==> config.mk <==
export PLATFORM = asap7
export DESIGN_NAME = uart_mmio_slave
export DESIGN_NICKNAME = d
export VERILOG_FILES = /design/src/rtl/uart_mmio_slave.sv
export SDC_FILE = /design/constraint.sdc
export NUM_CORES = 1
export LEC_CHECK = 0
export BUFFER_PORTS_ARGS = -buffer_cell BUFx2_ASAP7_75t_R
export CORE_MARGIN = 1
export CORE_UTILIZATION = 61
export CORNER = TC
export DETAILED_ROUTE_END_ITERATION = 8
export PLACE_DENSITY = 0.95
export SETUP_SLACK_MARGIN = 2.0
export SLEW_MARGIN = 5
export SYNTH_ARGS = -nofsm -noshare
export SYNTH_HDL_FRONTEND = slang
export SYNTH_SLANG_ARGS = --single-unit
==> constraint.sdc <==
# times in ps, capacitances in fF
create_clock -name clk -period 480 [get_ports clk]
set_input_delay 0 -clock clk [delete_from_list [all_inputs] [get_ports clk]]
set_output_delay 0 -clock clk [all_outputs]
set_load 0.5 [all_outputs]
==> src/rtl/uart_mmio_slave.sv <==
// Memory-mapped 8N1 UART on the CPU data bus: TXD/RXD/CON registers,
// serial transmit and receive state machines, and a level interrupt.
module uart_mmio_slave #(
    parameter logic [31:0] BASE_ADDR = 32'h40000018,
    parameter int          BAUD_DIV  = 5208
) (
    input  logic        clk,
    input  logic        reset,
    input  logic        MemRead,
    input  logic        MemWrite,
    input  logic [31:0] Address,
    input  logic [31:0] Write_data,
    output logic [31:0] Read_data,
    output logic        irqout,
    output logic        uart_tx,
    input  logic        uart_rx
);

    localparam logic [15:0] BIT_LAST  = 16'(BAUD_DIV - 1);
    localparam logic [15:0] HALF_LAST = 16'(BAUD_DIV / 2 - 1);

    typedef enum logic [1:0] {S_IDLE, S_START, S_DATA, S_STOP} state_t;

    // Address decode and bus strobes
    logic sel_txd, sel_rxd, sel_con;
    logic wr_txd, wr_con, rd_rxd, rd_con;

    assign sel_txd = (Address == BASE_ADDR);
    assign sel_rxd = (Address == BASE_ADDR + 32'd4);
    assign sel_con = (Address == BASE_ADDR + 32'd8);
    assign wr_txd  = MemWrite & sel_txd;
    assign wr_con  = MemWrite & sel_con;
    assign rd_rxd  = MemRead & sel_rxd;
    assign rd_con  = MemRead & sel_con;

    logic unused_wdata;
    assign unused_wdata = ^Write_data[31:8];

    // Register file state
    logic       tx_ie, rx_ie;
    logic       tx_done, tx_ovr;
    logic       rx_valid, rx_ovr, rx_ferr;
    logic [7:0] tx_shadow, rx_data;
    logic       tx_busy;

    // ---------------------------------------------------------------- TX
    state_t      tx_state, tx_state_nxt;
    logic [15:0] tx_cnt, tx_cnt_nxt;
    logic [2:0]  tx_idx, tx_idx_nxt;
    logic        tx_line, tx_accept, tx_finish;

    assign tx_busy = (tx_state != S_IDLE);

    always_ff @(posedge clk or negedge reset) begin
        if (!reset) begin
            tx_state <= S_IDLE;
            tx_cnt   <= '0;
            tx_idx   <= '0;
            uart_tx  <= 1'b1;
        end else begin
            tx_state <= tx_state_nxt;
            tx_cnt   <= tx_cnt_nxt;
            tx_idx   <= tx_idx_nxt;
            uart_tx  <= tx_line;
        end
    end

    // Line level is driven from the current state, so the registered
    // output trails the state by one cycle and every bit spans BAUD_DIV.
    always_comb begin
        tx_state_nxt = tx_state;
        tx_cnt_nxt   = tx_cnt;
        tx_idx_nxt   = tx_idx;
        tx_line      = 1'b1;
        tx_accept    = 1'b0;
        tx_finish    = 1'b0;
        case (tx_state)
            S_IDLE: begin
                if (wr_txd) begin
                    tx_accept    = 1'b1;
                    tx_state_nxt = S_START;
                    tx_cnt_nxt   = '0;
                end
            end
            S_START: begin
                tx_line = 1'b0;
                if (tx_cnt == BIT_LAST) begin
                    tx_cnt_nxt   = '0;
                    tx_idx_nxt   = '0;
                    tx_state_nxt = S_DATA;
                end else begin
                    tx_cnt_nxt = tx_cnt + 16'd1;
                end
            end
            S_DATA: begin
                tx_line = tx_shadow[tx_idx];
                if (tx_cnt == BIT_LAST) begin
                    tx_cnt_nxt = '0;
                    if (tx_idx == 3'd7) tx_state_nxt = S_STOP;
                    else                tx_idx_nxt   = tx_idx + 3'd1;
                end else begin
                    tx_cnt_nxt = tx_cnt + 16'd1;
                end
            end
            S_STOP: begin
                tx_line = 1'b1;
                if (tx_cnt == BIT_LAST) begin
                    tx_cnt_nxt   = '0;
                    tx_finish    = 1'b1;
                    tx_state_nxt = S_IDLE;
                end else begin
                    tx_cnt_nxt = tx_cnt + 16'd1;
                end
            end
            default: tx_state_nxt = S_IDLE;
        endcase
    end

    // ---------------------------------------------------------------- RX
    logic        rx_s1, rx_s2, rx_s3;
    state_t      rx_state, rx_state_nxt;
    logic [15:0] rx_cnt, rx_cnt_nxt;
    logic [2:0]  rx_idx, rx_idx_nxt;
    logic [7:0]  rx_shift;
    logic        rx_shift_en, rx_ok, rx_err;

    // Synchroniser resets to idle-high so release never fakes a start edge
    always_ff @(posedge clk or negedge reset) begin
        if (!reset) begin
            rx_s1    <= 1'b1;
            rx_s2    <= 1'b1;
            rx_s3    <= 1'b1;
            rx_state <= S_IDLE;
            rx_cnt   <= '0;
            rx_idx   <= '0;
            rx_shift <= '0;
        end else begin
            rx_s1    <= uart_rx;
            rx_s2    <= rx_s1;
            rx_s3    <= rx_s2;
            rx_state <= rx_state_nxt;
            rx_cnt   <= rx_cnt_nxt;
            rx_idx   <= rx_idx_nxt;
            if (rx_shift_en) rx_shift <= {rx_s2, rx_shift[7:1]};
        end
    end

    always_comb begin
        rx_state_nxt = rx_state;
        rx_cnt_nxt   = rx_cnt;
        rx_idx_nxt   = rx_idx;
        rx_shift_en  = 1'b0;
        rx_ok        = 1'b0;
        rx_err       = 1'b0;
        case (rx_state)
            S_IDLE: begin
                if (rx_s3 && !rx_s2) begin
                    rx_state_nxt = S_START;
                    rx_cnt_nxt   = '0;
                end
            end
            S_START: begin
                if (rx_cnt == HALF_LAST) begin
                    rx_cnt_nxt = '0;
                    rx_idx_nxt = '0;
                    rx_state_nxt = rx_s2 ? S_IDLE : S_DATA;
                end else begin
                    rx_cnt_nxt = rx_cnt + 16'd1;
                end
            end
            S_DATA: begin
                if (rx_cnt == BIT_LAST) begin
                    rx_cnt_nxt  = '0;
                    rx_shift_en = 1'b1;
                    if (rx_idx == 3'd7) rx_state_nxt = S_STOP;
                    else                rx_idx_nxt   = rx_idx + 3'd1;
                end else begin
                    rx_cnt_nxt = rx_cnt + 16'd1;
                end
            end
            S_STOP: begin
                if (rx_cnt == BIT_LAST) begin
                    rx_cnt_nxt   = '0;
                    rx_state_nxt = S_IDLE;
                    rx_ok        = rx_s2;
                    rx_err       = !rx_s2;
                end else begin
                    rx_cnt_nxt = rx_cnt + 16'd1;
                end
            end
            default: rx_state_nxt = S_IDLE;
        endcase
    end

    // ---------------------------------------------------------- registers
    // Clears are written before sets so a coincident event wins.
    always_ff @(posedge clk or negedge reset) begin
        if (!reset) begin
            tx_ie     <= 1'b0;
            rx_ie     <= 1'b0;
            tx_done   <= 1'b0;
            tx_ovr    <= 1'b0;
            rx_valid  <= 1'b0;
            rx_ovr    <= 1'b0;
            rx_ferr   <= 1'b0;
            tx_shadow <= '0;
            rx_data   <= '0;
            irqout    <= 1'b0;
        end else begin
            if (wr_con)    {rx_ie, tx_ie} <= Write_data[1:0];
            if (tx_accept) tx_shadow <= Write_data[7:0];

            if (rd_con) begin
                tx_done <= 1'b0;
                tx_ovr  <= 1'b0;
                rx_ovr  <= 1'b0;
                rx_ferr <= 1'b0;
            end
            if (rd_rxd) rx_valid <= 1'b0;

            if (tx_finish)          tx_done <= 1'b1;
            if (wr_txd && tx_busy)  tx_ovr  <= 1'b1;
            if (rx_err)             rx_ferr <= 1'b1;
            if (rx_ok) begin
                rx_data  <= rx_shift;
                rx_valid <= 1'b1;
                if (rx_valid && !rd_rxd) rx_ovr <= 1'b1;
            end

            irqout <= (tx_ie & tx_done) | (rx_ie & rx_valid);
        end
    end

    // Single-cycle load path
    always_comb begin
        Read_data = '0;
        if (MemRead) begin
            if (sel_txd)      Read_data = {24'b0, tx_shadow};
            else if (sel_rxd) Read_data = {24'b0, rx_data};
            else if (sel_con) Read_data = {24'b0, rx_ferr, rx_ovr, tx_ovr, tx_busy,
                                           rx_valid, tx_done, rx_ie, tx_ie};
        end
    end

endmodule

==> report_table.html, run 1 <==
<table>
<tr><th>Metric</th><th>Value</th></tr>
<tr><th colspan="2">Synthesis</th></tr>
<tr><td>Distinct cell type count of the synthesized netlist</td><td>40</td></tr>
<tr><td>Synthesized flop and latch total</td><td>around 80</td></tr>
<tr><td>Synth Cell Area</td><td>slightly below 70 um^2</td></tr>
<tr><td>Cells after synthesis</td><td>approximately 490</td></tr>
<tr><td>Synth Flop Type</td><td>DFFASRHQNx1</td></tr>
<tr><td>Mean cell area of the mapped netlist</td><td>0.142 um^2</td></tr>
<tr><td>Share of async-settable or async-resettable flops after synthesis</td><td>1.00</td></tr>
<tr><td>Share of synthesized area occupied by flip-flops and latches</td><td>0.425</td></tr>
<tr><td>Number of warning messages in the yosys log</td><td>1</td></tr>
<tr><th colspan="2">GRT</th></tr>
<tr><td>Global-route wire length before repair</td><td>~2300 um</td></tr>
<tr><td>Pin count of the biggest net entering global routing</td><td>45</td></tr>
<tr><td>Layer with the highest usage after global routing</td><td>M3</td></tr>
<tr><td>Global routing usage on M3</td><td>0.244</td></tr>
<tr><td>Residual overflow from global routing</td><td>0</td></tr>
<tr><td>Combined global-route utilization of all metal layers</td><td>0.109</td></tr>
<tr><td>Via count of the first global-routing pass</td><td>5047</td></tr>
<tr><td>Grt M2 use</td><td>0.226</td></tr>
<tr><td>GR M4 Demand/Resource</td><td>0.0245</td></tr>
<tr><th colspan="2">Power and ir drop</th></tr>
<tr><td>Power density normalized to cell area</td><td>~4500 nW/um^2</td></tr>
<tr><td>VDD IR-drop max</td><td>~2 mV</td></tr>
<tr><td>Leakage dissipation</td><td>slightly above 60 nW</td></tr>
<tr><th colspan="2">CTS</th></tr>
<tr><td>CTS sink count</td><td>78</td></tr>
<tr><td>Clock latency reported for the late side of the worst-skew pair</td><td>65 ps</td></tr>
<tr><td>Clock-pin transition on the worst setup and hold timing paths</td><td>26 ps</td></tr>
<tr><td>Maximum clock path buffer count</td><td>2</td></tr>
<tr><td>Buffer type at the clock tree root</td><td>BUFx4</td></tr>
<tr><td>Post-CTS setup buffer count</td><td>0</td></tr>
<tr><td>CTS tree</td><td>done</td></tr>
<tr><td># hold bufs at CTS</td><td>38</td></tr>
<tr><td>TritonCTS buffer count</td><td>9</td></tr>
<tr><td>H-Tree Depth</td><td>3</td></tr>
<tr><td>Post-cts repair resize count</td><td>0</td></tr>
<tr><th colspan="2">STA</th></tr>
<tr><td>Peak clock frequency supported by timing</td><td>between 2000 and 3000 MHz</td></tr>
<tr><td>Worst-margin pin slew</td><td>about 200 ps</td></tr>
<tr><td>Hold Vio Cnt, Final</td><td>0</td></tr>
<tr><td>Share of the clock period used by the worst path after layout</td><td>0.761</td></tr>
<tr><td>Setup repair after global routing missed its margin</td><td>false</td></tr>
<tr><td>Summed negative setup slack over all endpoints</td><td>0 ps</td></tr>
<tr><td>Fin. max-slew vios</td><td>0</td></tr>
<tr><td>Relative slew slack</td><td>0.362</td></tr>
<tr><td>Clk_skew</td><td>roughly 4.6 ps</td></tr>
<tr><td>Minimum clock period after layout</td><td>about 370 ps</td></tr>
<tr><td>Number of setup violations in the final report</td><td>0</td></tr>
<tr><th colspan="2">Die</th></tr>
<tr><td>Die area</td><td>between 150 and 200 um^2</td></tr>
<tr><td>IO Count</td><td>103</td></tr>
<tr><td>Placeable core region</td><td>around 110 um^2</td></tr>
<tr><td>Starting density of the core</td><td>0.621</td></tr>
<tr><td>Die span in y</td><td>roughly 13 um</td></tr>
<tr><td>Die Width</td><td>approximately 13 um</td></tr>
<tr><td>Site row count</td><td>39</td></tr>
<tr><th colspan="2">Cells and area</th></tr>
<tr><td>Fill cell total of the finished layout</td><td>471</td></tr>
<tr><td>Number of antenna cells inserted</td><td>0</td></tr>
<tr><td>Area added between synthesis and finish</td><td>16.9%</td></tr>
<tr><td>Cell area after layout</td><td>81.3 um^2</td></tr>
<tr><td>Register cell area after layout</td><td>29.6 um^2</td></tr>
<tr><td>Share of cells above drive strength 1</td><td>0.317</td></tr>
<tr><td>Multi-input logic area</td><td>34.6 um^2</td></tr>
<tr><td>Count of nets after finishing</td><td>722</td></tr>
<tr><th colspan="2">Worst setup path</th></tr>
<tr><td>Arrival time of data at the critical path endpoint</td><td>424 ps</td></tr>
<tr><td>Endpoint type of the worst setup path</td><td>flop</td></tr>
<tr><td>Critical-path top delay cell</td><td>DFFASRHQNx1</td></tr>
<tr><td>Worst-path fanout max</td><td>16</td></tr>
<tr><td>List of cells traversed by the critical path</td><td>OR2x2, OR5x1, OR3x1, AO221x2, OA211x2</td></tr>
<tr><td>Type of the worst setup path</td><td>flop to flop</td></tr>
<tr><td>Highest cell delay on the worst timing path</td><td>92 ps</td></tr>
<tr><td>Critical Path Source Type</td><td>flop</td></tr>
<tr><td>CP Data Required Time</td><td>roughly 540 ps</td></tr>
<tr><th colspan="2">Hold path</th></tr>
<tr><td>Type of the worst min-delay path</td><td>input port to flop</td></tr>
<tr><th colspan="2">Flow run</th></tr>
<tr><td>MaxCap Viol Count</td><td>0</td></tr>
<tr><th colspan="2">Drt</th></tr>
<tr><td>Number of violations reported at the end of detailed-routing iteration 0</td><td>~160</td></tr>
<tr><td>Detailed-route wire length per cell</td><td>just under 2 um</td></tr>
<tr><td>Antenna-violating nets left</td><td>0</td></tr>
<tr><td>Vias after detailed routing</td><td>around 5400</td></tr>
<tr><td>Vias per cell</td><td>approximately 7.4</td></tr>
<tr><td>First-pass iteration count of the detailed router</td><td>4</td></tr>
<tr><td>DRC violations left</td><td>0</td></tr>
<tr><td>Total Wirelength</td><td>roughly 1500 um</td></tr>
<tr><th colspan="2">Status</th></tr>
<tr><td>Result of the run</td><td>finished clean</td></tr>
<tr><th colspan="2">Placed design</th></tr>
<tr><td>Final HPWL from detailed placement</td><td>between 900 and 1000 um</td></tr>
<tr><td>Buffers added on ports</td><td>54</td></tr>
<tr><td>Area after detailed placement</td><td>roughly 77 um^2</td></tr>
<tr><td>RePlAce Congestion</td><td>~0.60</td></tr>
</table>
cells in the mapped netlist, types with 10 or more instances:
| cell | instances | area [um^2] |
|---|---|---|
| AND3x1 | 18 | 1.57 |
| OR2x2 | 15 | 1.31 |
| OR5x1 | 16 | 1.87 |
| OR4x1 | 21 | 2.14 |
| NOR2x1 | 12 | 1.05 |
| OAI21x1 | 15 | 1.75 |
| NAND2x1 | 29 | 2.54 |
| AND2x2 | 28 | 2.45 |
| OR3x1 | 34 | 2.97 |
| AO21x1 | 22 | 1.92 |
| OA21x2 | 23 | 2.35 |
| BUFx2 | 36 | 2.62 |
| AOI21x1 | 20 | 2.33 |
| INVx1 | 42 | 1.84 |
| DFFASRHQNx1 | 78 | 29.6 |
| OA211x2 | 10 | 1.17 |
layout make-up:
cell class	instances	area share
clock inverter	4	0.00430
tie	102	0.0548
inverter	42	0.0226
timing repair buffer	95	0.0855
sequential	78	0.364
tap	78	0.0280
multi-input combinational	325	0.425
clock buffer	11	0.0163
cell families after synthesis:
kind of cell,after synthesis,synth area share
buf+inv,84,0.0767
xor+xnor,7,0.0161
flops,78,0.425
other cells,2,0.00126
compound gates,113,0.193
simple gates,205,0.288
path summary, 6_finish.rpt:
path | start | end | slack, ps | cells past startpoint
worst max-delay path | rx_cnt[4] | rx_cnt[3] | 115 | 5
worst min-delay path | Write_data[2] | tx_shadow[2] | 6 | 5
worst max register to register | rx_cnt[4] | rx_cnt[3] | 115 | 5
worst min register to register | rx_s1 | rx_s2 | 47 | 1
max in group asynchronous | reset | rx_cnt[8] | 375 | 6
min in group asynchronous | reset | uart_tx | 15 | 6
cell usage in the layout (no fill, tap or decap), types with 3 or more instances in the layout:
master and instances:
BUFx2 93, DFFASRHQNx1 78, TIEHIx1 78, INVx1 42, OR3x1 34, NAND2x1 29, AND2x2 28, TIELOx1 24
OA21x2 23, AO21x1 22, OR4x1 21, AOI21x1 20, AND3x1 18, OR5x1 16, OR2x2 15, OAI21x1 15
NOR2x1 12, OA211x2 10, BUFx4 9, AOI221x1 8, AND4x1 8, AND5x1 6, AO221x1 6, AND3x2 6
NOR3x1 4, XOR2x2 4, AND2x4 4, XNOR2x2 3
state kept, by name, indices dropped and copies added, names as in the netlist, 2 cells and up:
signal and flops:
rx_data 8, rx_cnt 16, tx_idx 3, rx_shift 8, rx_idx 3, tx_cnt 16
tx_shadow 8, tx_state 2, rx_state 2
metal layers:
layer,up-vias,wire [um]
M7,-,0
M6,2,2
M5,2,65
M4,94,152
M3,482,799
M2,2863,430
M1,1960,-
metrics by stage:
step / std cells / hold WS [ps] / power [mW] / utilization / setup slack (ps)
3_5_place_dp: 681 / 5.48 / 0.236 / 0.686 / 129
3_3_place_gp: 681 / 5.51 / 0.234 / 0.686 / 132
5_1_grt: 735 / 2.96 / 0.376 / 0.726 / 110
2_1_floorplan: 589 / -26.7 / 0.225 / - / 175
4_1_cts: 734 / 1.58 / 0.362 / 0.725 / 121
6_report: 735 / 5.93 / 0.365 / 0.726 / 115
worst max-delay path, delay by kind of cell (launching register included):
kind	cells	cell delay [ps]
DFF	1	92
AOI/OAI and AO/OA	2	117
and+or+nand+nor	3	144
report_power, final:
part	switching [mW]	internal (mW)
Clock	0.0705	0.0555
Combinational	0.0400	0.0393
Sequential	0.0172	0.143
Total	0.128	0.237
(Power assumes the default switching activity.)
==> run 2: changes to the inputs <==
--- a/config.mk
+++ b/config.mk
@@ -5,12 +5,13 @@
 export SDC_FILE = /design/constraint.sdc
 export NUM_CORES = 1
 export LEC_CHECK = 0
+export ABC_AREA = 1
 export BUFFER_PORTS_ARGS = -buffer_cell BUFx2_ASAP7_75t_R
 export CORE_MARGIN = 1
-export CORE_UTILIZATION = 61
+export CORE_UTILIZATION = 58
 export CORNER = TC
 export DETAILED_ROUTE_END_ITERATION = 8
-export PLACE_DENSITY = 0.95
+export PLACE_DENSITY = 0.93
 export SETUP_SLACK_MARGIN = 2.0
 export SLEW_MARGIN = 5
 export SYNTH_ARGS = -nofsm -noshare
==> constraint.sdc (replaced) <==
# times in ps, capacitances in fF
create_clock -name clk -period 365 [get_ports clk]
set_input_delay 0 -clock clk [delete_from_list [all_inputs] [get_ports clk]]
set_output_delay 0 -clock clk [all_outputs]
set_load 0.5 [all_outputs]
==> run 2 against run 1 <==
Design area increased by 17%. Clock power increased by 28%. Routed wire length increased by 7.8%. Hold slack improved by 0.16 ps. First-iteration DRC count decreased by 31%. Utilization decreased by 2.8 points. Combinational power increased by 100%.
==> report_table.html, run 2 <==
<table>
<tr><th>Metric</th><th>Value</th></tr>
<tr><th colspan="2">Cells and area</th></tr>
<tr><td>Area added between synthesis and finish</td><td>17.7%</td></tr>
<tr><td>Cell area after layout</td><td>95.0 um^2 (+17%)</td></tr>
<tr><td>Number of antenna cells inserted</td><td>0 (unchanged)</td></tr>
<tr><td>Count of nets after finishing</td><td>885 (+23%)</td></tr>
<tr><td>Most common cell after layout, fill and taps aside</td><td>BUFx2</td></tr>
<tr><td>Registers with the highest flip-flop counts</td><td>rx_cnt x16, tx_cnt x16</td></tr>
<tr><td>Share of cells above drive strength 1</td><td>0.227 (-0.0900)</td></tr>
<tr><td>Commonest cells after routing, fill and taps aside</td><td>BUFx2 (105), NAND2x1 (98), NOR2x1 (89)</td></tr>
<tr><th colspan="2">Worst setup path</th></tr>
<tr><td>List of cells traversed by the critical path</td><td>AND2x2, INVx1, BUFx3, AOI21x1, AOI21x1, BUFx2</td></tr>
<tr><td>Largest delay contributor family on the critical path</td><td>buffers and inverters</td></tr>
<tr><td>CP Data Required Time</td><td>365 ps (-174 ps)</td></tr>
<tr><td>Number of buffer and inverter instances along the worst setup path</td><td>3 (+3)</td></tr>
<tr><td>Most Frequent Cell on Critical Path</td><td>AOI21x1</td></tr>
<tr><td>Critical Path Source Type</td><td>flop</td></tr>
<tr><td>Critical-path top delay cell</td><td>DFFASRHQNx1</td></tr>
<tr><td>Type of the worst setup path</td><td>flop to primary output</td></tr>
<tr><td>Worst-path fanout max</td><td>9 (-7)</td></tr>
<tr><td>Highest cell delay on the worst timing path</td><td>83 ps (-9 ps)</td></tr>
<tr><td>Endpoint type of the worst setup path</td><td>primary output</td></tr>
<tr><td>Arrival time of data at the critical path endpoint</td><td>341 ps (-83 ps)</td></tr>
<tr><th colspan="2">Synthesis</th></tr>
<tr><td>XOR/XNOR share of the synthesized area</td><td>0.0278 (+0.0117)</td></tr>
<tr><td>Proportion of netlist area held by the largest area contributor</td><td>0.366 (-0.0587)</td></tr>
<tr><td>Share of async-settable or async-resettable flops after synthesis</td><td>1.00 (unchanged)</td></tr>
<tr><td>Combinational family with the most area after synthesis</td><td>simple AND/OR/NAND/NOR gates</td></tr>
<tr><td>Number of warning messages in the yosys log</td><td>1 (unchanged)</td></tr>
<tr><td>Synth top area cells</td><td>DFFASRHQNx1 (37%), NAND2x1 (11%), OAI21x1 (9.8%), NOR2x1 (9.6%), NAND3x1 (5.4%)</td></tr>
<tr><td>Cells after synthesis</td><td>626 (+28%)</td></tr>
<tr><td>Largest area contributor in the synthesized netlist</td><td>DFFASRHQNx1</td></tr>
<tr><td>Post-synthesis simple-gate area fraction</td><td>0.338 (+0.0506)</td></tr>
<tr><td>Compound-cell area share of the yosys netlist</td><td>0.183 (-0.00966)</td></tr>
<tr><td>Mean cell area of the mapped netlist</td><td>0.129 um^2 (-9.4%)</td></tr>
<tr><td>Synthesized flop and latch total</td><td>78 (unchanged)</td></tr>
<tr><td>Post-synth top cells</td><td>NAND2x1 (98), NOR2x1 (89), INVx1 (88)</td></tr>
<tr><td>Share of synthesized area occupied by flip-flops and latches</td><td>0.366 (-0.0587)</td></tr>
<tr><td>Synth Flop Type</td><td>DFFASRHQNx1</td></tr>
<tr><td>Cell with the most instances after synthesis</td><td>NAND2x1</td></tr>
<tr><td>Synth Cell Area</td><td>80.7 um^2 (+16%)</td></tr>
<tr><td>Post-synthesis adder-cell area fraction</td><td>0 (unchanged)</td></tr>
<tr><td>Distinct cell type count of the synthesized netlist</td><td>32 (-20%)</td></tr>
<tr><th colspan="2">Drt</th></tr>
<tr><td>M3 WL</td><td>830 um (+3.9%)</td></tr>
<tr><td>DRC violations left</td><td>0 (unchanged)</td></tr>
<tr><td>First-pass iteration count of the detailed router</td><td>4 (unchanged)</td></tr>
<tr><td>Antenna-violating nets left</td><td>0 (unchanged)</td></tr>
<tr><td>Detailed-route wire length per cell</td><td>1.72 um (-13%)</td></tr>
<tr><td>Number of violations reported at the end of detailed-routing iteration 0</td><td>112 (-31%)</td></tr>
<tr><td>Vias per cell</td><td>6.44 (-12%)</td></tr>
<tr><td>Total Wirelength</td><td>1560 um (+7.8%)</td></tr>
<tr><td>M2 layer wirelength in the final routing</td><td>522 um (+21%)</td></tr>
<tr><td>Routed wl M4</td><td>161 um (+5.9%)</td></tr>
<tr><td>Vias after detailed routing</td><td>5837 (+8.0%)</td></tr>
<tr><th colspan="2">Placed design</th></tr>
<tr><td>Area after detailed placement</td><td>89.6 um^2 (+17%)</td></tr>
<tr><td>Buffers added on ports</td><td>54 (unchanged)</td></tr>
<tr><td>RePlAce Congestion</td><td>0.585 (-2.2%)</td></tr>
<tr><td>Final HPWL from detailed placement</td><td>1150 um (+15%)</td></tr>
<tr><th colspan="2">CTS</th></tr>
<tr><td># hold bufs at CTS</td><td>51 (+34%)</td></tr>
<tr><td>Clock-pin transition on the worst setup and hold timing paths</td><td>26 ps (about the same)</td></tr>
<tr><td>CTS tree</td><td>done</td></tr>
<tr><td>CTS sink count</td><td>78 (unchanged)</td></tr>
<tr><td>Maximum clock path buffer count</td><td>2 (unchanged)</td></tr>
<tr><td>Buffer type at the clock tree root</td><td>BUFx4</td></tr>
<tr><td>H-Tree Depth</td><td>3 (unchanged)</td></tr>
<tr><td>Clock latency reported for the late side of the worst-skew pair</td><td>67 ps (+2 ps)</td></tr>
<tr><td>Post-cts repair resize count</td><td>0 (unchanged)</td></tr>
<tr><td>TritonCTS buffer count</td><td>9 (unchanged)</td></tr>
<tr><td>Post-CTS setup buffer count</td><td>0 (unchanged)</td></tr>
<tr><th colspan="2">GRT</th></tr>
<tr><td>Via count of the first global-routing pass</td><td>5717 (+13%)</td></tr>
<tr><td>Residual overflow from global routing</td><td>0 (unchanged)</td></tr>
<tr><td>Pin count of the biggest net entering global routing</td><td>28 (-38%)</td></tr>
<tr><td>Global-route wire length before repair</td><td>2640 um (+13%)</td></tr>
<tr><td>Combined global-route utilization of all metal layers</td><td>0.105 (-0.00404)</td></tr>
<tr><th colspan="2">STA</th></tr>
<tr><td>Hold Vio Cnt, Final</td><td>0 (unchanged)</td></tr>
<tr><td>Peak clock frequency supported by timing</td><td>between 2000 and 3000 MHz</td></tr>
<tr><td>Share of the clock period used by the worst path after layout</td><td>0.934</td></tr>
<tr><td>Fin. max-slew vios</td><td>0 (unchanged)</td></tr>
<tr><td>Minimum clock period after layout</td><td>approximately 340 ps</td></tr>
<tr><td>Number of setup violations in the final report</td><td>0 (unchanged)</td></tr>
<tr><td>Summed negative setup slack over all endpoints</td><td>0 ps (unchanged)</td></tr>
<tr><td>Setup repair after global routing missed its margin</td><td>false</td></tr>
<tr><td>Worst-margin pin slew</td><td>139 ps (-64.8 ps)</td></tr>
<tr><td>Relative slew slack</td><td>0.564 (+0.202)</td></tr>
<tr><td>Clk_skew</td><td>5.59 ps (+0.947 ps)</td></tr>
<tr><th colspan="2">Die</th></tr>
<tr><td>Die area</td><td>190 um^2 (+18%)</td></tr>
<tr><td>IO Count</td><td>103 (unchanged)</td></tr>
<tr><td>Die span in y</td><td>13.8 um (+8.8%)</td></tr>
<tr><td>Starting density of the core</td><td>0.593 (-0.0278)</td></tr>
<tr><td>Site row count</td><td>43 (+10%)</td></tr>
<tr><td>Die Width</td><td>13.8 um (+8.8%)</td></tr>
<tr><td>Placeable core region</td><td>136 um^2 (+21%)</td></tr>
<tr><th colspan="2">Power and ir drop</th></tr>
<tr><td>VDD IR-drop max</td><td>2.53 mV (+28%)</td></tr>
<tr><td>Leakage dissipation</td><td>72.9 nW (+19%)</td></tr>
<tr><td>Power density normalized to cell area</td><td>5420 nW/um^2 (+21%)</td></tr>
<tr><th colspan="2">Hold path</th></tr>
<tr><td>Type of the worst min-delay path</td><td>input port to asynchronous set/reset pin</td></tr>
<tr><th colspan="2">Flow run</th></tr>
<tr><td>MaxCap Viol Count</td><td>0 (unchanged)</td></tr>
<tr><th colspan="2">Status</th></tr>
<tr><td>Result of the run</td><td>finished clean</td></tr>
</table>
-- run 2: cell count changes after synthesis, moves of 16 or more --
cell,delta
NAND2x1,+69
INVx1,+46
NOR2x1,+77
OAI21x1,+53
NAND3x1,+25
OR4x1,-20
OR3x1,-28
OR5x1,-16
-- run 2: worst paths after layout --
kind | from | end | slack [ps] | cells after the start
max in group asynchronous | reset | rx_s3 | 264 | 5
min in group clk | Address[3] | rx_ovr | 7 | 5
worst max register to register | tx_state[0] | tx_cnt[14] | 43 | 5
worst max-delay path | tx_state[0] | Read_data[4] | 24 | 6
worst min register to register | rx_s1 | rx_s2 | 47 | 1
worst min-delay path | reset | rx_cnt[4] | 6 | 5
-- run 2: report_power, final --
part | switching, mW | total, mW | internal [mW]
registers | 0.0125 | 0.192 | 0.180
logic | 0.106 | 0.161 | 0.0547
clock network | 0.0926 | 0.161 | 0.0687
-- run 2: logic make-up after synthesis --
group,Yosys count
AO/OA/AOI/OAI,133
XOR/XNOR,14
buffers and inverters,125
flip-flops,78
other,2
AND/OR/NAND/NOR,274
-- run 2: per-layer routing --
metal	GRT usage	up-vias	share of wire
M1	-	2247	-
M2	0.224	3138	0.33
M3	0.228	402	0.53
M4	0.0319	50	0.10
M5	0.0290	0	0.031
M6	0	0	0
M7	0	-	0
-- run 2: final cells by class --
cell class              instances  area, um^2
inverters                      89        3.92
repair buffers                115        8.53
clock buffers                  11        1.27
tie cells                     102        4.46
well taps                      86        2.51
fillers                       597        41.0
clock inverters                 5       0.394
multi-input cells             421        44.4
flip-flops and latches         78        29.6
-- run 2: worst reg2reg max path, stage delays in order, from the launching register on --
cell         delay [ps]
DFFASRHQNx1          81
AND2x2               30
INVx1                43
AOI21x1              51
INVx1                67
OAI21x1              30
-- run 2: through the flow --
stage	hold slack (ps)	utilization	power (mW)	std cells	setup slack, ps
final	6.09	0.698	0.515	907	24.0
after global routing	3.11	0.698	0.534	907	14.9
after CTS	3.70	0.698	0.514	907	28.9
after detailed placement	5.96	0.659	0.352	840	53.1
after global placement	5.58	0.659	0.349	840	58.2
after floorplan	-26.7	-	0.323	726	59.4
==> run 3: changes to the inputs <==
--- a/config.mk
+++ b/config.mk
@@ -7,6 +7,7 @@
 export LEC_CHECK = 0
 export ABC_AREA = 1
 export BUFFER_PORTS_ARGS = -buffer_cell BUFx2_ASAP7_75t_R
+export CAP_MARGIN = 20
 export CORE_MARGIN = 1
 export CORE_UTILIZATION = 58
 export CORNER = TC
==> constraint.sdc (replaced) <==
# times in ps, capacitances in fF
create_clock -name clk -period 365 [get_ports clk]
set_input_delay 36.5 -clock clk [delete_from_list [all_inputs] [get_ports clk]]
set_output_delay 36.5 -clock clk [all_outputs]
set_load 0.5 [all_outputs]
==> run 3 against run 2 <==
Register-to-register slack gained 8 ps. Clock-buffer cell count grew 1. Sequential power is essentially flat. Clock power grew 4%. Worst setup slack gained 27 ps. Highest routed layer unchanged.
==> report_table.html, run 3 (synthesis results as in run 2) <==
<table>
<tr><th>Metric</th><th>Value</th></tr>
<tr><th colspan="2">Drt</th></tr>
<tr><td>Routed wl M4</td><td>117 um (-27%)</td></tr>
<tr><td>Antenna-violating nets left</td><td>0 (unchanged)</td></tr>
<tr><td>Detailed-route wire length per cell</td><td>1.69 um (-2.2%)</td></tr>
<tr><td>Vias per cell</td><td>6.36 (-1.1%)</td></tr>
<tr><td>M3 WL</td><td>787 um (-5.2%)</td></tr>
<tr><td>Total Wirelength</td><td>1470 um (-6.2%)</td></tr>
<tr><td>Number of violations reported at the end of detailed-routing iteration 0</td><td>77 (-31%)</td></tr>
<tr><td>M2 layer wirelength in the final routing</td><td>515 um (-1.3%)</td></tr>
<tr><td>First-pass iteration count of the detailed router</td><td>4 (unchanged)</td></tr>
<tr><td>Vias after detailed routing</td><td>5535 (-5.2%)</td></tr>
<tr><td>DRC violations left</td><td>0 (unchanged)</td></tr>
<tr><th colspan="2">CTS</th></tr>
<tr><td>Post-cts repair resize count</td><td>0 (unchanged)</td></tr>
<tr><td>H-Tree Depth</td><td>3 (unchanged)</td></tr>
<tr><td>Clock latency reported for the late side of the worst-skew pair</td><td>65 ps (-2 ps)</td></tr>
<tr><td>Maximum clock path buffer count</td><td>2 (unchanged)</td></tr>
<tr><td>TritonCTS buffer count</td><td>9 (unchanged)</td></tr>
<tr><td>CTS tree</td><td>done</td></tr>
<tr><td>Buffer type at the clock tree root</td><td>BUFx4</td></tr>
<tr><td>CTS sink count</td><td>78 (unchanged)</td></tr>
<tr><td>Clock-pin transition on the worst setup and hold timing paths</td><td>25 ps (about the same)</td></tr>
<tr><th colspan="2">STA</th></tr>
<tr><td>Fin. max-slew vios</td><td>0 (unchanged)</td></tr>
<tr><td>Clk_skew</td><td>4.27 ps (-1.32 ps)</td></tr>
<tr><td>Setup repair after global routing missed its margin</td><td>false</td></tr>
<tr><td>Share of the clock period used by the worst path after layout</td><td>0.860 (-0.0748)</td></tr>
<tr><td>Worst-margin pin slew</td><td>166 ps (+26.2 ps)</td></tr>
<tr><td>Number of setup violations in the final report</td><td>0 (unchanged)</td></tr>
<tr><td>Peak clock frequency supported by timing</td><td>3190 MHz (+8.7%)</td></tr>
<tr><td>Minimum clock period after layout</td><td>314 ps (-27.3 ps)</td></tr>
<tr><td>Hold Vio Cnt, Final</td><td>0 (unchanged)</td></tr>
<tr><td>Summed negative setup slack over all endpoints</td><td>0 ps (unchanged)</td></tr>
<tr><td>Relative slew slack</td><td>0.482 (-0.0819)</td></tr>
<tr><th colspan="2">Placed design</th></tr>
<tr><td>Final HPWL from detailed placement</td><td>1170 um (+1.4%)</td></tr>
<tr><td>RePlAce Congestion</td><td>0.585 (about the same)</td></tr>
<tr><td>Buffers added on ports</td><td>54 (unchanged)</td></tr>
<tr><th colspan="2">GRT</th></tr>
<tr><td>Global-route wire length before repair</td><td>2480 um (-5.9%)</td></tr>
<tr><td>Pin count of the biggest net entering global routing</td><td>35 (+25%)</td></tr>
<tr><td>Residual overflow from global routing</td><td>0 (unchanged)</td></tr>
<tr><td>Combined global-route utilization of all metal layers</td><td>0.0975 (-0.00777)</td></tr>
<tr><td>Via count of the first global-routing pass</td><td>5405 (-5.5%)</td></tr>
<tr><th colspan="2">Worst setup path</th></tr>
<tr><td>Type of the worst setup path</td><td>flop to flop</td></tr>
<tr><td>Worst-path fanout max</td><td>10 (+1)</td></tr>
<tr><td>Register-to-Register Setup Slack</td><td>51 ps (+8 ps)</td></tr>
<tr><td>RR Endpoint</td><td>rx_state[0]</td></tr>
<tr><td>CP Data Required Time</td><td>412 ps (+47 ps)</td></tr>
<tr><td>Arrival time of data at the critical path endpoint</td><td>361 ps (+20 ps)</td></tr>
<tr><td>Endpoint type of the worst setup path</td><td>flop</td></tr>
<tr><td>Reg2Reg Launch Point</td><td>rx_cnt[0]</td></tr>
<tr><td>Critical Path Source Type</td><td>flop</td></tr>
<tr><td>Number of cell instances on the worst register-to-register path</td><td>9 (+4)</td></tr>
<tr><th colspan="2">Cells and area</th></tr>
<tr><td>Area added between synthesis and finish</td><td>14.5%</td></tr>
<tr><td>Share of cells above drive strength 1</td><td>0.190 (-0.0365)</td></tr>
<tr><td>Count of nets after finishing</td><td>848 (-4.2%)</td></tr>
<tr><td>Commonest cells after routing, fill and taps aside</td><td>NAND2x1 (98), NOR2x1 (89), INVx1 (88)</td></tr>
<tr><td>Registers with the highest flip-flop counts</td><td>rx_cnt x16, tx_cnt x16</td></tr>
<tr><td>Fill cell total of the finished layout</td><td>628 (+5.2%)</td></tr>
<tr><td>Number of antenna cells inserted</td><td>0 (unchanged)</td></tr>
<tr><td>Most common cell after layout, fill and taps aside</td><td>NAND2x1</td></tr>
<tr><th colspan="2">Die</th></tr>
<tr><td>IO Count</td><td>103 (unchanged)</td></tr>
<tr><td>Die Width</td><td>13.8 um (unchanged)</td></tr>
<tr><td>Starting density of the core</td><td>0.593 (unchanged)</td></tr>
<tr><td>Placeable core region</td><td>136 um^2 (unchanged)</td></tr>
<tr><td>Die span in y</td><td>13.8 um (unchanged)</td></tr>
<tr><td>Die area</td><td>190 um^2 (unchanged)</td></tr>
<tr><td>Site row count</td><td>43 (unchanged)</td></tr>
<tr><th colspan="2">Power and ir drop</th></tr>
<tr><td>Total power</td><td>0.518 mW (+0.59%)</td></tr>
<tr><td>VDD IR-drop max</td><td>2.47 mV (-2.4%)</td></tr>
<tr><td>Power density normalized to cell area</td><td>5600 nW/um^2 (+3.4%)</td></tr>
<tr><td>Clock group share of total power</td><td>0.322 (+0.009)</td></tr>
<tr><td>Switching power of the nets</td><td>0.211 mW (-0.23%)</td></tr>
<tr><td>Leakage dissipation</td><td>69.6 nW (-4.5%)</td></tr>
<tr><td>Cell internal power dissipation</td><td>0.307 mW (+1.2%)</td></tr>
<tr><td>Reg power frac</td><td>0.372 (-0.002)</td></tr>
<tr><td>Switching Fraction</td><td>0.407 (-0.00334)</td></tr>
<tr><td>Combinational share of power</td><td>0.306 (-0.007)</td></tr>
<tr><th colspan="2">Hold path</th></tr>
<tr><td>Hold Path Stages</td><td>4</td></tr>
<tr><td>Startpoint of the lowest-slack hold path</td><td>Write_data[0]</td></tr>
<tr><td>Sink of the worst hold path</td><td>tx_ie</td></tr>
<tr><td>Type of the worst min-delay path</td><td>input port to flop</td></tr>
<tr><th colspan="2">Flow run</th></tr>
<tr><td>MaxCap Viol Count</td><td>0 (unchanged)</td></tr>
<tr><th colspan="2">Status</th></tr>
<tr><td>Result of the run</td><td>finished clean</td></tr>
</table>
==> run 3: changes by cell type in the layout (fill, tap and decap cells not counted), sizes merged <==
cell,delta
INV,-1
BUF,-36
==> run 3: timing repair <==
item | CTS | global route
hold buffers | 12 | 1
hold endpoints to repair | 34 | 1
setup buffers | 0 | 0
==> run 3: power by group through the flow <==
stage	Combinational (mW)	Clock [mW]	Sequential [mW]
2_1_floorplan	0.126	0	0.197
3_3_place_gp	0.151	0	0.198
3_5_place_dp	0.154	0	0.198
4_1_cts	0.157	0.168	0.193
5_1_grt	0.166	0.176	0.193
6_report	0.158	0.167	0.193
==> run 3: per-layer routing <==
metal	share of wire	vias up	global-route usage
M7	0	-	0
M6	0	0	0
M5	0.031	0	0.0311
M4	0.080	53	0.0203
M3	0.54	301	0.210
M2	0.35	3008	0.213
M1	-	2173	-
==> run 3: per-stage QoR <==
stage / std cells / worst slack, ps / hold slack [ps] / util / instance area (um^2)
2_1_floorplan: 726 / 59.4 / 9.83 / - / 85.1
3_3_place_gp: 841 / 40.0 / 42.0 / 0.659 / 89.7
3_5_place_dp: 841 / 36.4 / 42.1 / 0.659 / 89.7
4_1_cts: 869 / 52.0 / 2.51 / 0.679 / 92.3
5_1_grt: 870 / 39.6 / 3.91 / 0.679 / 92.4
6_report: 870 / 51.2 / 8.00 / 0.679 / 92.4
==> run 3: cell type report <==
class / instances / area (um^2) / share of cell area
sequential: 78 / 29.6 / 0.320
inverter: 89 / 3.92 / 0.0424
tie: 102 / 4.46 / 0.0483
clock inverter: 4 / 0.335 / 0.00363
timing repair buffer: 78 / 5.85 / 0.0633
multi-input combinational: 421 / 44.4 / 0.480
clock buffer: 12 / 1.40 / 0.0151
tap: 86 / 2.51 / 0.0271
==> run 3: worst max path at each step <==
stage | slack, ps | end | start | cells past startpoint
after floorplan | 59 | rx_cnt[8] | rx_cnt[0] | 8
after global placement | 40 | tx_cnt[13] | Address[30] | 10
after detailed placement | 36 | tx_cnt[13] | Address[30] | 10
final | 51 | rx_state[0] | rx_cnt[0] | 9
after global routing | 40 | rx_data[2] | rx_cnt[0] | 7
after CTS | 52 | rx_state[0] | rx_cnt[0] | 9
==> run 3: worst max-delay path, stage by stage, from the launching register on <==
cell	delay (ps)
DFFASRHQNx1	84
NOR2x2	31
AND2x2	31
NAND3x1	21
BUFx3	35
INVx3	9
AOI21x1	19
BUFx3	31
NOR3x1	18
NOR2x1	14
